File: config.mk
export PLATFORM = ihp-sg13g2
export DESIGN_NAME = stopwatch_bcd_flat
export DESIGN_NICKNAME = d
export VERILOG_FILES = /design/src/rtl/stopwatch_bcd_if.sv /design/src/rtl/stopwatch_bcd.sv /design/src/flat_wrapper.sv
export SDC_FILE = /design/constraint.sdc
export NUM_CORES = 1
export LEC_CHECK = 0
export ABC_CLOCK_PERIOD_IN_PS = 2450
export BUFFER_PORTS_ARGS = -buffer_cell sg13g2_buf_2
export CAP_MARGIN = 30
export CORE_ASPECT_RATIO = 0.8
export CORE_UTILIZATION = 40
export CTS_CLUSTER_SIZE = 8
export DETAILED_ROUTE_END_ITERATION = 12
export GPL_TIMING_DRIVEN = 0
export PLACE_DENSITY = 0.64
export RECOVER_POWER = 50
export SLEW_MARGIN = 20
export SYNTH_ARGS = -nofsm -noshare
export SYNTH_HDL_FRONTEND = slang
export SYNTH_SLANG_ARGS = --single-unit
File: constraint.sdc
create_clock -name clk -period 2.45 [get_ports clk]
set_clock_uncertainty 0.15 [all_clocks]
set_input_delay 0.3675 -clock clk [delete_from_list [all_inputs] [get_ports clk]]
set_output_delay 0.3675 -clock clk [all_outputs]
set_load 0.005 [all_outputs]
File: src/rtl/stopwatch_bcd_if.sv
// rtl/stopwatch_bcd_if.sv - control inputs and BCD display outputs of the stopwatch
// lap exists only when LAP_HOLD_EN is defined.
interface stopwatch_bcd_if;
   logic       slowed_clk;
   logic       start_stop;
   logic       clear;
`ifdef LAP_HOLD_EN
   logic       lap;
`endif
   logic [3:0] sec_ones;
   logic [3:0] sec_tens;
   logic [3:0] min_ones;
   logic [3:0] min_tens;
   logic       running;
   logic       wrap;

   modport master (
`ifdef LAP_HOLD_EN
      output lap,
`endif
      output slowed_clk, start_stop, clear,
      input  sec_ones, sec_tens, min_ones, min_tens, running, wrap
   );

   modport slave (
`ifdef LAP_HOLD_EN
      input  lap,
`endif
      input  slowed_clk, start_stop, clear,
      output sec_ones, sec_tens, min_ones, min_tens, running, wrap
   );
endinterface

File: src/rtl/stopwatch_bcd.sv
// rtl/stopwatch_bcd.sv - mm:ss BCD stopwatch counting slowed_clk rising edges
// LAP_HOLD_EN adds a lap input that freezes the displayed digits while counting continues.
module stopwatch_bcd #(
   parameter int unsigned TICKS_PER_SEC = 1,
   parameter int unsigned MIN_LIMIT     = 59
) (
   input  logic           clk,
   input  logic           rst_n,
   stopwatch_bcd_if.slave bus
);
   localparam logic [7:0] PRESC_MAX = 8'(TICKS_PER_SEC - 1);
   localparam logic [3:0] LIM_TENS  = 4'(MIN_LIMIT / 10);
   localparam logic [3:0] LIM_ONES  = 4'(MIN_LIMIT % 10);

   typedef enum logic [1:0] {IDLE, RUN, PAUSE} state_e;

   state_e     state_q, state_d;
   logic       slowed_d_q;
   logic [7:0] presc_q, presc_d;
   logic [3:0] sec_ones_q, sec_ones_d, sec_tens_q, sec_tens_d;
   logic [3:0] min_ones_q, min_ones_d, min_tens_q, min_tens_d;
   logic       wrap_q, wrap_d;
   logic       tick, count_tick, sec_pulse;
   logic [15:0] live, shown;

   assign tick       = bus.slowed_clk & ~slowed_d_q;
   assign count_tick = tick & (state_q == RUN) & ~bus.clear;
   assign sec_pulse  = count_tick & (presc_q == PRESC_MAX);
   assign live       = {min_tens_q, min_ones_q, sec_tens_q, sec_ones_q};

   always_comb begin
      state_d = state_q;
      if (bus.clear) begin
         state_d = IDLE;
      end else if (bus.start_stop) begin
         state_d = (state_q == RUN) ? PAUSE : RUN;
      end
   end

   // Carry chain resolves fully in one cycle so outputs never show a non-BCD digit.
   always_comb begin
      presc_d    = presc_q;
      sec_ones_d = sec_ones_q;
      sec_tens_d = sec_tens_q;
      min_ones_d = min_ones_q;
      min_tens_d = min_tens_q;
      wrap_d     = 1'b0;
      if (bus.clear) begin
         presc_d    = '0;
         sec_ones_d = '0;
         sec_tens_d = '0;
         min_ones_d = '0;
         min_tens_d = '0;
      end else if (count_tick) begin
         presc_d = sec_pulse ? 8'd0 : presc_q + 8'd1;
         if (sec_pulse) begin
            if (sec_ones_q != 4'd9) begin
               sec_ones_d = sec_ones_q + 4'd1;
            end else begin
               sec_ones_d = '0;
               if (sec_tens_q != 4'd5) begin
                  sec_tens_d = sec_tens_q + 4'd1;
               end else begin
                  sec_tens_d = '0;
                  if (min_tens_q == LIM_TENS && min_ones_q == LIM_ONES) begin
                     min_ones_d = '0;
                     min_tens_d = '0;
                     wrap_d     = 1'b1;
                  end else if (min_ones_q != 4'd9) begin
                     min_ones_d = min_ones_q + 4'd1;
                  end else begin
                     min_ones_d = '0;
                     min_tens_d = min_tens_q + 4'd1;
                  end
               end
            end
         end
      end
   end

   // slowed_d resets high so a slowed_clk already high at release is not a tick.
   always_ff @(posedge clk or negedge rst_n) begin
      if (!rst_n) begin
         state_q    <= IDLE;
         slowed_d_q <= 1'b1;
         presc_q    <= '0;
         sec_ones_q <= '0;
         sec_tens_q <= '0;
         min_ones_q <= '0;
         min_tens_q <= '0;
         wrap_q     <= 1'b0;
      end else begin
         state_q    <= state_d;
         slowed_d_q <= bus.slowed_clk;
         presc_q    <= presc_d;
         sec_ones_q <= sec_ones_d;
         sec_tens_q <= sec_tens_d;
         min_ones_q <= min_ones_d;
         min_tens_q <= min_tens_d;
         wrap_q     <= wrap_d;
      end
   end

`ifdef LAP_HOLD_EN
   logic        hold_q, hold_d;
   logic [15:0] disp_q, disp_d;

   always_comb begin
      hold_d = hold_q;
      disp_d = disp_q;
      if (bus.clear) begin
         hold_d = 1'b0;
      end else if (bus.lap && state_q == RUN) begin
         hold_d = ~hold_q;
         if (!hold_q) begin
            disp_d = live;
         end
      end
   end

   always_ff @(posedge clk or negedge rst_n) begin
      if (!rst_n) begin
         hold_q <= 1'b0;
         disp_q <= '0;
      end else begin
         hold_q <= hold_d;
         disp_q <= disp_d;
      end
   end

   assign shown = hold_q ? disp_q : live;
`else
   assign shown = live;
`endif

   assign {bus.min_tens, bus.min_ones, bus.sec_tens, bus.sec_ones} = shown;
   assign bus.running = (state_q == RUN);
   assign bus.wrap    = wrap_q;
endmodule

File: src/flat_wrapper.sv
// flat-port wrapper written by rule: the top's interface ports become plain ports
module stopwatch_bcd_flat 
#(
   parameter int unsigned TICKS_PER_SEC = 1,
   parameter int unsigned MIN_LIMIT     = 59
)
  (clk, rst_n, bus_slowed_clk, bus_start_stop, bus_clear, bus_sec_ones, bus_sec_tens, bus_min_ones, bus_min_tens, bus_running, bus_wrap);
  stopwatch_bcd_if bus_i ();
  input  logic clk;
  input  logic rst_n;
  input wire logic [$bits(bus_i.slowed_clk)-1:0] bus_slowed_clk;
  input wire logic [$bits(bus_i.start_stop)-1:0] bus_start_stop;
  input wire logic [$bits(bus_i.clear)-1:0] bus_clear;
  output wire logic [$bits(bus_i.sec_ones)-1:0] bus_sec_ones;
  output wire logic [$bits(bus_i.sec_tens)-1:0] bus_sec_tens;
  output wire logic [$bits(bus_i.min_ones)-1:0] bus_min_ones;
  output wire logic [$bits(bus_i.min_tens)-1:0] bus_min_tens;
  output wire logic [$bits(bus_i.running)-1:0] bus_running;
  output wire logic [$bits(bus_i.wrap)-1:0] bus_wrap;
  assign bus_i.slowed_clk = bus_slowed_clk;
  assign bus_i.start_stop = bus_start_stop;
  assign bus_i.clear = bus_clear;
  assign bus_sec_ones = bus_i.sec_ones;
  assign bus_sec_tens = bus_i.sec_tens;
  assign bus_min_ones = bus_i.min_ones;
  assign bus_min_tens = bus_i.min_tens;
  assign bus_running = bus_i.running;
  assign bus_wrap = bus_i.wrap;
  stopwatch_bcd #(.TICKS_PER_SEC(TICKS_PER_SEC), .MIN_LIMIT(MIN_LIMIT)) u_core (.clk(clk), .rst_n(rst_n), .bus(bus_i));
endmodule
**Word level (Yosys, flattened, before mapping)**

Cells that the tools add are included.

- $add $sub $neg: 5
- Equality and inequality tests: 9
- Multiplexer cells: 35
- Bitwise logic cells: 6
- Reductions and logical operators: 9

Operator list:

| kind | number |
|---|---|
| $mux W4 | 23 |
| $mux W8 | 3 |
| $add A4 B1 Y4 const B | 4 |
| $add A8 B1 Y8 const B | 1 |
| $logic_not A8 Y1 | 1 |
| $ne A4 B4 Y1 const B | 2 |
| $mux W1 | 6 |
| $mux W2 | 3 |
| $reduce_bool A2 Y1 | 3 |
| $reduce_and A5 Y1 | 1 |
| $and A1 B1 Y1 | 4 |
| $eq A4 B3 Y1 const B | 1 |
| $eq A4 B4 Y1 const B | 1 |
| $ne A2 B2 Y1 const B | 2 |
| $ne A4 B3 Y1 const B | 1 |
| $reduce_and A4 Y1 | 1 |
| $ne A3 B2 Y1 const B | 1 |
| $reduce_and A3 Y1 | 1 |
| $eq A2 B1 Y1 const B | 1 |
| $not A1 Y1 | 2 |
| $reduce_and A2 Y1 | 1 |
| $logic_and A1 B1 Y1 | 1 |

- Flip-flop bits (word level): 28
- Logic and storage cells: 72

**Longest topological paths before layout**

Gate-level depths: netlist of the first run.

- Word-level depth: 8
- Depth in mapped cells: 5
- Gate-level depth less buffers: 5

**Least setup slack after synthesis of the first run**

OpenSTA, ideal clock, no wires.

- Path type: input to register
- Start point: input bus_slowed_clk
- End point: register u_core.min_tens_q[3], in the netlist u_core.bus.min_tens[3]
- Library setup time: 0.126 ns
- Arrival: 1.330 ns
- Data required time: 2.174 ns
- Slack: 0.844 ns
- Cell stages on the path: 5
- Path buffers: 0
- Path through: nand2_2 nor4_2 nand4_1 or3_1 a21oi_1

- Word-level cells in the longest chain between the ends: 6
- Elaborated cells between the ends (all ways): 7
- Classes of those cells: 4 x bitwise; 3 x reduce/logical

Ends and longest elaborated chain:

| item | RTL line | RTL |
|---|---|---|
| start: declaration | flat_wrapper.sv:11 | `input wire logic [$bits(bus_i.slowed_clk)-1:0] bus_slowed_clk;` |
| $and A1 B1 Y1 (*) | stopwatch_bcd.sv:26 | `assign tick = bus.slowed_clk & ~slowed_d_q;` |
| $and A1 B1 Y1 (*) (2 in a row) | stopwatch_bcd.sv:27 | `assign count_tick = tick & (state_q == RUN) & ~bus.clear;` |
| $and A1 B1 Y1 | stopwatch_bcd.sv:28 | `assign sec_pulse = count_tick & (presc_q == PRESC_MAX);` |
| $reduce_bool A2 Y1 (no source line) | - |  |
| $reduce_and A5 Y1 (no source line) (*) | - |  |
| end signal: assignment | stopwatch_bcd.sv:99 | `min_tens_q <= min_tens_d;` |
| end: declaration | stopwatch_bcd.sv:21 | `logic [3:0] min_ones_q, min_ones_d, min_tens_q, min_tens_d;` |

Mark *: on every way between the ends. The rest lies on a longest branch, timed or not.
A chain may end at the register's enable or synchronous reset.

**Worst setup path after layout of the first run**

- Start point: register u_core.presc_q[4]
- End point: register u_core.min_tens_q[3], in the netlist u_core.bus.min_tens[3]

- Word-level cells in the longest chain between the ends: 4

Ends and longest elaborated chain:

| item | RTL line | RTL |
|---|---|---|
| start: declaration | stopwatch_bcd.sv:19 | `logic [7:0] presc_q, presc_d;` |
| start signal: assignment | stopwatch_bcd.sv:95 | `presc_q <= presc_d;` |
| $logic_not A8 Y1 | stopwatch_bcd.sv:28 |  |
| $and A1 B1 Y1 | stopwatch_bcd.sv:28 |  |
| $reduce_bool A2 Y1 (no source line) | - |  |
| $reduce_and A5 Y1 (no source line) | - |  |

No other way between the ends.

==> qor.yml, run 1 <==
pwr:
  leakage_nw: 210
  finalPower_mw: 0.813
  peakVddDrop_mv: 1.95
  powerDensity_nw_per_um2: 284
clocking:
  htreeDepth: 2
  cts_buffers: 5
  cts_root_buf: "buf_4"
  path_clk_slew_ns: 0.05
  clkSinkCount: 28
  cts.repair.resized: 0
  clkLatencyLatePin_ns: 0.19
  post-cts-setup-buffer-count: 0
  ctsHoldBuffers: 0
  cts_tree: "built"
  cts_buffer_depth: 2
synth:
  synth_area_per_cell_um2: 17.1
  syn_area_um2: 2550
  synth_cell_type_count: 25
  synthFlopType: "dfrbpq_1"
  synthCells: 149
  ys_warn_count: 1
  syn-num-nets: 154
  ys_ff_latch: 28
  yosysSeqAreaShare: 0.539
detailed_routing:
  via_count: 1125
  final_antenna_net_count: 0
  viasPerCell: 6.11
  drc: 0
  first_pass_iters: 4
  wl_per_cell_um: 23.7
  drt_iter0_drc: 48
  wl_mm: 4.35
final_layout:
  fin_area_um2: 2860
  diodes: 0
  multi_input_area_um2: 1090
  drive_gt1_frac: 0.136
  syn_to_final_growth_pct: 12.4
  n_fill_cell: 359
  seq_area_um2: 1370
  fin_nets: 191
critical_path:
  cp_slowest_cell: "nand4_1"
  cp.required_ns: 2.37
  slowest_delay_ns: 0.35
  start_kind: "flop"
  arrival_ns: 1.72
  endpoint_kind: "flop"
  worst-path-buf-inv: 1
  cp_max_fo: 8
  critical_path_class: "reg -> reg"
  cp_top_family: "simple AND/OR/NAND/NOR gates"
  crit_chain: "or4_1 > nor4_2 > buf_1 > nand4_1 > or3_1 > a21oi_1"
placed_design:
  placed_area_um2: 2800
  gp_congestion: 0.468
  io_buffer_count: 21
  dp.final_hpwl_mm: 3.34
floorplan:
  tapCellCount: 0
  ios: 23
  die_w_um: 124
  fp.dieH_um: 106
  start_util: 0.421
  core_um2: 6040
  dieArea_um2: 13200
  placementRows: 18
sta:
  setup-violations-final: 0
  hold_viol: 0
  drv_fanout: 0
  fin_crit_ns: 1.80
  maxSlewViolCount: 0
  rsz0062_at_grt: "no"
  tightest_slew_ns: 0.389
  fmax_mhz: 556
  finalCritPeriodShare: 0.735
  finalSetupTns_ns: 0
  slew_headroom: 0.845
grt:
  grt_overflow_total: 0
  grt_pass1_wl_mm: 7.15
  track_usage: 0.0488
  antenna_found_initial: 0
  grt_pass1_vias: 1134
  grt_max_degree: 9
min_path:
  hp-class: "in -> reg"
outcome:
  status: "completed"
flow_run:
  cap_violations: 0
[sequential cells by signal, indices dropped and copies added (netlist names)]
signal and flops:
u_core.presc_q 8, u_core.bus.min_ones 4, u_core.bus.min_tens 4, u_core.bus.sec_ones 4, u_core.bus.sec_tens 4, u_core.state_q 2
u_core.bus.wrap 1, u_core.slowed_d_q 1
[cells in the mapped netlist (4+ instances only)]
| cell | number | area share |
|---|---|---|
| o21ai_1 | 10 | 0.036 |
| nand2b_1 | 4 | 0.014 |
| or3_1 | 6 | 0.030 |
| nand2_1 | 14 | 0.040 |
| nor2b_1 | 4 | 0.014 |
| nand3_1 | 7 | 0.025 |
| xnor2_1 | 4 | 0.023 |
| dfrbpq_1 | 28 | 0.54 |
| xor2_1 | 7 | 0.040 |
| a21oi_1 | 12 | 0.043 |
| nor2_1 | 16 | 0.046 |
| nor3_1 | 5 | 0.018 |
| inv_1 | 10 | 0.021 |
[routing by layer]
| layer | vias to the layer above | track usage | part of all wire | wire length [um] |
|---|---|---|---|---|
| Metal1 | 602 | - | - | - |
| Metal2 | 510 | 0.136 | 0.56 | 2460 |
| Metal3 | 13 | 0.0694 | 0.42 | 1840 |
| Metal4 | 0 | 0 | 0.013 | 58 |
| Metal5 | - | 0 | 0 | 0 |
[power breakdown]
| group | internal [mW] | switching [mW] |
|---|---|---|
| registers | 0.619 | 0.00174 |
| logic | 0.00782 | 0.0176 |
| clock network | 0.0755 | 0.0910 |
| total | 0.702 | 0.110 |
[final timing paths]
check	end	cells after the start	from	slack [ns]
max	u_core.bus.min_tens[3]	6	u_core.presc_q[4]	0.65
min	u_core.slowed_d_q	2	bus_slowed_clk	0.15
max reg2reg	u_core.bus.min_tens[3]	6	u_core.presc_q[4]	0.65
min reg2reg	u_core.state_q[1]	2	u_core.state_q[1]	0.16
max in group asynchronous	u_core.presc_q[1]	3	rst_n	1.55
min in group asynchronous	u_core.bus.min_tens[0]	3	rst_n	0.51
[through the flow]
stage	util	setup slack, ns	hold slack [ns]	cells
floorplan	-	0.844	0.130	149
global placement	0.453	0.547	0.141	170
detailed placement	0.464	0.574	0.153	179
CTS	0.476	0.648	0.128	184
global route	0.474	0.515	0.134	184
finish	0.474	0.650	0.149	184
[final cells by class]
class,count,area share
Timing Repair Buffer,30,0.0869
Multi-Input combinational cell,108,0.382
Clock buffer,5,0.0254
Buffer,3,0.00761
Sequential cell,28,0.479
Inverter,10,0.0190
[cell families (layout without fill, tap and decap cells)]
| family | Yosys count | count (layout) | share of synthesized area |
|---|---|---|---|
| simple gates | 71 | 71 | 0.264 |
| flops | 28 | 28 | 0.539 |
| xor+xnor | 11 | 11 | 0.0627 |
| mux | 3 | 3 | 0.0214 |
| buf+inv | 13 | 48 | 0.0299 |
| compound gates | 23 | 23 | 0.0827 |
[placed cells by master (no fill, tap or decap)]
cell type  count
nand2_2        1
nand2b_1       5
xor2_1         7
inv_1         10
o21ai_1       10
nand3b_1       1
mux2_1         3
nand2_1       14
or4_1          2
and2_1         2
nand4_1        3
buf_2         17
buf_1         16
nor3_1         5
nor2_1        16
nor4_1         2
dfrbpq_1      28
or3_1          6
and4_1         1
nor2b_1        4
a22oi_1        1
buf_4          5
nor4_2         2
xnor2_1        4
a21oi_1       12
nand3_1        7
Note: power is estimated with default switching activity, not from simulation.
==> inputs of run 2 (changes only) <==
- ABC_AREA: default -> 1
- ABC_CLOCK_PERIOD_IN_PS: 2450 -> 1600
- PLACE_DENSITY: 0.64 -> 0.66
- clock period: 2.45 -> 1.6 ns (I/O delays scaled with it)
==> qor.yml, run 2 <==
critical_path:
  cp_top_family: "buffers and inverters"  # was simple AND/OR/NAND/NOR gates
  arrival_ns: 1.35  # was 1.72 ns
  endpoint_kind: "flop"  # unchanged
  critical_path_class: "in -> reg"  # was reg -> reg
  cp_slowest_cell: "buf_1"  # was nand4_1
  crit_top_cell: "buf_2"
  cp.required_ns: 1.52  # was 2.37 ns
  cp_max_fo: 8  # unchanged
  worst-path-buf-inv: 8  # was 1
  slowest_delay_ns: 0.17  # was 0.35 ns
  crit_chain: "buf_2 > buf_2 > buf_1 > inv_1 > buf_2 > buf_2 > buf_2 > buf_1 > nand3_1 > o21ai_1"  # was or4_1 > nor4_2 > buf_1 > nand4_1 > or3_1 > a21oi_1
  start_kind: "input port"  # was flop
synth:
  yosysTopAreaCell: "dfrbpq_1"  # unchanged
  synth_comb_area_leader: "simple AND/OR/NAND/NOR gates"  # unchanged
  yosys.area_share.simple: 0.336  # was 0.264
  synth_area_per_cell_um2: 14.7  # was 17.1 um^2
  synth_cell_type_count: 21  # was 25
  synth_xor_area_frac: 0.0477  # was 0.0627
  synth_top_cell_area_share: 0.501  # was 0.539
  ys_warn_count: 1  # unchanged
  syn-num-nets: 191  # was 154
  synth_mux_area_frac: 0  # was 0.0214
  syn_area_um2: 2740  # was 2550 um^2
  yosys-top-cells-count: "dfrbpq_1 (28), nand2_1 (28), nor2_1 (28)"  # was dfrbpq_1 (28), nor2_1 (16), nand2_1 (14)
  synthFlopType: "dfrbpq_1"  # unchanged
  synthCells: 186  # was 149
  ys_ff_latch: 28  # unchanged
  synth-compound-area-share: 0.0636  # was 0.0827
  synth.area.top_cells: "dfrbpq_1 (50%), nand2_1 (7.4%), nor2_1 (7.4%)"  # was dfrbpq_1 (54%), nor2_1 (4.6%), a21oi_1 (4.3%)
  yosysSeqAreaShare: 0.501  # was 0.539
grt:
  grt_pass1_vias: 1313  # was 1134
  grt_max_degree: 9  # unchanged
  antenna_found_initial: 0  # unchanged
  grt_overflow_total: 0  # unchanged
  track_usage: 0.0463  # was 0.0488
  grt_pass1_wl_mm: 7.41  # was 7.15 mm
placed_design:
  io_buffer_count: 22  # was 21
  gp_congestion: 0.455  # was 0.468
  dp_slack_ns: -0.110  # was 0.574 ns
  dp.final_hpwl_mm: 3.47  # was 3.34 mm
  dp_cells: 216  # was 179
sta:
  final.setup.worst_slack_ns: 0.169  # was 0.650 ns
  fmax_mhz: 699
  slew_headroom: 0.892  # was 0.845
  finalCritPeriodShare: 0.895
  setup-violations-final: 0  # unchanged
  hold_viol: 0  # unchanged
  fin_crit_ns: 1.43
  drv_fanout: 0  # unchanged
  holdWs_ns: 0.0319  # was 0.149 ns
  tightest_slew_ns: 0.270  # was 0.389 ns
  finalSetupTns_ns: 0  # unchanged
  rsz0062_at_grt: "no"  # unchanged
  maxSlewViolCount: 0  # unchanged
detailed_routing:
  wl_metal3_mm: 2.05  # was 1.84 mm
  wl_mm: 4.37  # was 4.35 mm
  wl_metal2_mm: 2.29  # was 2.46 mm
  dr_wl_metal4_um: 37  # was 58 um
  wl_per_cell_um: 19.8  # was 23.7 um
  drt_iter0_drc: 50  # was 48
  final_antenna_net_count: 0  # unchanged
  viasPerCell: 5.65  # was 6.11
  drc: 0  # unchanged
  via_count: 1248  # was 1125
  first_pass_iters: 4  # unchanged
clocking:
  cts_tree: "built"  # unchanged
  clkSinkCount: 28  # unchanged
  cts_root_buf: "buf_4"  # unchanged
  htreeDepth: 2  # unchanged
  clkLatencyLatePin_ns: 0.19  # about the same
  cts_buffers: 5  # unchanged
  path_clk_slew_ns: 0.05  # about the same
  cts_buffer_depth: 2  # unchanged
  post-cts-setup-buffer-count: 0  # unchanged
final_layout:
  final_cell_mix: "nand2_1 (29), nor2_1 (28), dfrbpq_1 (28)"  # was dfrbpq_1 (28), buf_2 (17), buf_1 (16), nor2_1 (16), nand2_1 (14)
  multi_input_area_um2: 1220  # was 1090 um^2
  diodes: 0  # unchanged
  fin_nets: 228  # was 191
  regMostFlops: "u_core.presc_q"  # unchanged
  mostFrequentLayoutCell: "nand2_1"  # was dfrbpq_1
  finalNonFillerCells: 221  # was 184
  utilization: 0.461  # was 0.474
  drive_gt1_frac: 0.163  # was 0.136
  seq_area_um2: 1370  # unchanged
  n_fill_cell: 420  # was 359
  largest_reg_flops: 8  # unchanged
  syn_to_final_growth_pct: 11.5  # was 12.4%
pwr:
  powerDensity_nw_per_um2: 430  # was 284 nW/um^2
  peakVddDrop_mv: 6.12  # was 1.95 mV
  leakage_nw: 231  # was 210 nW
floorplan:
  start_util: 0.414  # was 0.421
  core_um2: 6620  # was 6040 um^2
  die_w_um: 128  # was 124 um
  dieArea_um2: 13900  # was 13200 um^2
  ios: 23  # unchanged
  fp.dieH_um: 109  # was 106 um
  tapCellCount: 0  # unchanged
  placementRows: 19  # was 18
flow_run:
  cap_violations: 0  # unchanged
outcome:
  status: "completed"  # unchanged
min_path:
  hp-class: "in -> reg"  # unchanged
run 2: metrics by stage:
stage	total power [mW]	instance area, um^2
global placement	1.07	2940
detailed placement	1.07	3000
global route	1.36	3050
CTS	1.32	3070
floorplan	1.03	2740
finish	1.31	3050
run 2: routing by layer:
metal	GRT usage	share of wire
Metal3	0.0783	0.47
Metal2	0.110	0.52
Metal4	0	0.0085
Metal5	0	0
run 2: timing repair:
action	in CTS	in global routing
gates resized for setup	0	1
hold buffers	0	0
setup endpoints to repair	0	2
run 2: kinds of logic after synthesis:
family                    count (synthesis)
and+or+nand+nor                         107
xor gates and xnor gates                  9
DFF                                      28
AOI/OAI and AO/OA                        19
buffers and inverters                    23
run 2: worst paths after layout:
kind / cells past startpoint / slack (ns) / startpoint / to
max: 10 / 0.17 / bus_clear / u_core.presc_q[1]
min: 2 / 0.03 / bus_slowed_clk / u_core.slowed_d_q
max reg2reg: 8 / 0.36 / u_core.bus.sec_ones[0] / u_core.bus.min_ones[1]
min reg2reg: 2 / 0.15 / u_core.presc_q[2] / u_core.presc_q[2]
max in group asynchronous: 3 / 0.83 / rst_n / u_core.bus.min_ones[0]
min in group asynchronous: 3 / 0.37 / rst_n / u_core.bus.min_tens[1]
run 2: final cells by class:
cell class	count	share of cell area
multi-input combinational	135	0.400
sequential	28	0.449
inverter	20	0.0375
buffer	3	0.00892
timing repair buffer	30	0.0803
clock buffer	5	0.0238
run 2: power breakdown:
group	internal (mW)	switching, mW	total, mW
clock	0.116	0.138	0.254
combinational	0.0326	0.0463	0.0789
sequential	0.965	0.0136	0.978
==> inputs of run 3 (changes only) <==
- CORE_UTILIZATION: 40 -> 35
- PLACE_DENSITY: 0.66 -> 0.6
==> qor.yml, run 3 (synthesized netlist as in run 2, its figures left out) <==
outcome:
  status: "completed"  # unchanged
sta:
  setup-violations-final: 0  # unchanged
  holdWs_ns: 0.0256  # was 0.0319 ns
  fin_crit_ns: 1.41  # was 1.43 ns
  tightest_slew_ns: 0.308  # was 0.270 ns
  finalCritPeriodShare: 0.882  # was 0.895
  hold_viol: 0  # unchanged
  rsz0062_at_grt: "no"  # unchanged
  maxSlewViolCount: 0  # unchanged
  final.setup.worst_slack_ns: 0.189  # was 0.169 ns
  drv_fanout: 0  # unchanged
  slew_headroom: 0.877  # was 0.892
  fmax_mhz: 709  # was 699 MHz
pwr:
  powerDensity_nw_per_um2: 431  # was 430 nW/um^2
  peakVddDrop_mv: 2.88  # was 6.12 mV
  leakage_nw: 278  # was 231 nW
floorplan:
  placementRows: 20  # was 19
  dieArea_um2: 15300  # was 13900 um^2
  die_w_um: 134  # was 128 um
  tapCellCount: 0  # unchanged
  fp.dieH_um: 114  # was 109 um
  core_um2: 7440  # was 6620 um^2
  ios: 23  # unchanged
  start_util: 0.368  # was 0.414
placed_design:
  io_buffer_count: 22  # unchanged
  dp_slack_ns: -0.108  # was -0.110 ns
  dp.final_hpwl_mm: 3.45  # was 3.47 mm
  gp_congestion: 0.471  # was 0.455
critical_path:
  cp_max_fo: 8  # unchanged
  cp_slowest_cell: "buf_1"  # unchanged
  regToRegSetupSlack_ns: 0.35  # was 0.36 ns
  crit_chain: "buf_2 > buf_2 > buf_1 > inv_1 > buf_2 > buf_1 > buf_2 > buf_2 > nand3_1 > o21ai_1"  # was buf_2 > buf_2 > buf_1 > inv_1 > buf_2 > buf_2 > buf_2 > buf_1 > nand3_1 > o21ai_1
  crit_top_cell: "buf_2"  # unchanged
  endpoint_kind: "flop"  # unchanged
  start_kind: "input port"  # unchanged
  slowest_delay_ns: 0.17  # about the same
  arrival_ns: 1.33  # was 1.35 ns
  critical_path_class: "in -> reg"  # unchanged
  cp.required_ns: 1.51  # was 1.52 ns
clocking:
  path_clk_slew_ns: 0.05  # about the same
  cts_buffers: 5  # unchanged
  clkLatencyLatePin_ns: 0.19  # about the same
  cts_tree: "built"  # unchanged
  htreeDepth: 2  # unchanged
  post-cts-setup-buffer-count: 0  # unchanged
  cts_root_buf: "buf_4"  # unchanged
  cts_buffer_depth: 2  # unchanged
  clkSinkCount: 28  # unchanged
  ctsHoldBuffers: 0  # unchanged
detailed_routing:
  drc: 0  # unchanged
  first_pass_iters: 4  # unchanged
  wl_per_cell_um: 19.9  # was 19.8 um
  via_count: 1247  # was 1248
  drt_iter0_drc: 40  # was 50
  viasPerCell: 5.64  # was 5.65
  final_antenna_net_count: 0  # unchanged
  wl_mm: 4.40  # was 4.37 mm
final_layout:
  diodes: 0  # unchanged
  largest_reg_flops: 8  # unchanged
  mostFrequentLayoutCell: "nand2_1"  # unchanged
  drive_gt1_frac: 0.163  # unchanged
  syn_to_final_growth_pct: 11.5  # unchanged
  n_fill_cell: 494  # was 420
  regMostFlops: "u_core.presc_q"  # unchanged
  final_cell_mix: "nand2_1 (29), nor2_1 (28), dfrbpq_1 (28)"  # unchanged
  fin_nets: 228  # unchanged
min_path:
  hp-class: "in -> reg"  # unchanged
grt:
  antenna_found_initial: 0  # unchanged
  grt_pass1_vias: 1266  # was 1313
  grt_pass1_wl_mm: 7.22  # was 7.41 mm
  track_usage: 0.0419  # was 0.0463
  grt_max_degree: 9  # unchanged
  grt_overflow_total: 0  # unchanged
flow_run:
  cap_violations: 0  # unchanged
## run 3: where the power goes
group / total (mW) / internal [mW] / switching (mW)
Sequential: 0.977 / 0.964 / 0.0130
Combinational: 0.0786 / 0.0326 / 0.0459
Clock: 0.260 / 0.116 / 0.144
## run 3: final timing paths
check | start | end | cells past startpoint
worst max-delay path | bus_clear | u_core.presc_q[1] | 10
worst min-delay path | bus_slowed_clk | u_core.slowed_d_q | 2
worst max register to register | u_core.bus.sec_ones[0] | u_core.bus.min_tens[1] | 8
worst min register to register | u_core.bus.sec_ones[3] | u_core.bus.sec_ones[3] | 2
max in group asynchronous | rst_n | u_core.bus.sec_tens[2] | 3
min in group asynchronous | rst_n | u_core.bus.min_ones[1] | 3
## run 3: worst max-delay path: cells and delay by family
| family | cells | cell delay [ns] |
|---|---|---|
| compound gates | 1 | 0.04 |
| buf+inv | 8 | 0.94 |
| simple gates | 1 | 0.09 |
## run 3: area by class of cell
type                    count  area (um^2)  area share
repair buffers             30          245      0.0803
plain buffers               3         27.2     0.00892
flip-flops and latches     28         1370       0.449
clock buffers               5         72.6      0.0238
multi-input cells         135         1220       0.400
inverters                  20          114      0.0375
## run 3: through the flow
step | instance area, um^2 | util | cells | total power [mW] | TNS (ns)
after floorplan | 2740 | - | 186 | 1.03 | 0
after global placement | 2940 | 0.395 | 208 | 1.07 | 0
after detailed placement | 3000 | 0.403 | 216 | 1.07 | -0.499
after CTS | 3070 | 0.412 | 221 | 1.33 | 0
after global routing | 3050 | 0.410 | 221 | 1.36 | 0
final | 3050 | 0.410 | 221 | 1.32 | 0
## run 3: metal layers
layer | vias to the layer above | track usage | routed length (um)
Metal5 | - | 0 | 0
Metal2 | 552 | 0.0953 | 2200
Metal1 | 691 | - | -
Metal4 | 0 | 0 | 25
Metal3 | 4 | 0.0747 | 2180
## run 3: repair_timing
item / in CTS / in global routing
setup endpoints to repair: 0 / 5
hold endpoints to repair: 0 / 0
resized for setup: 0 / 1
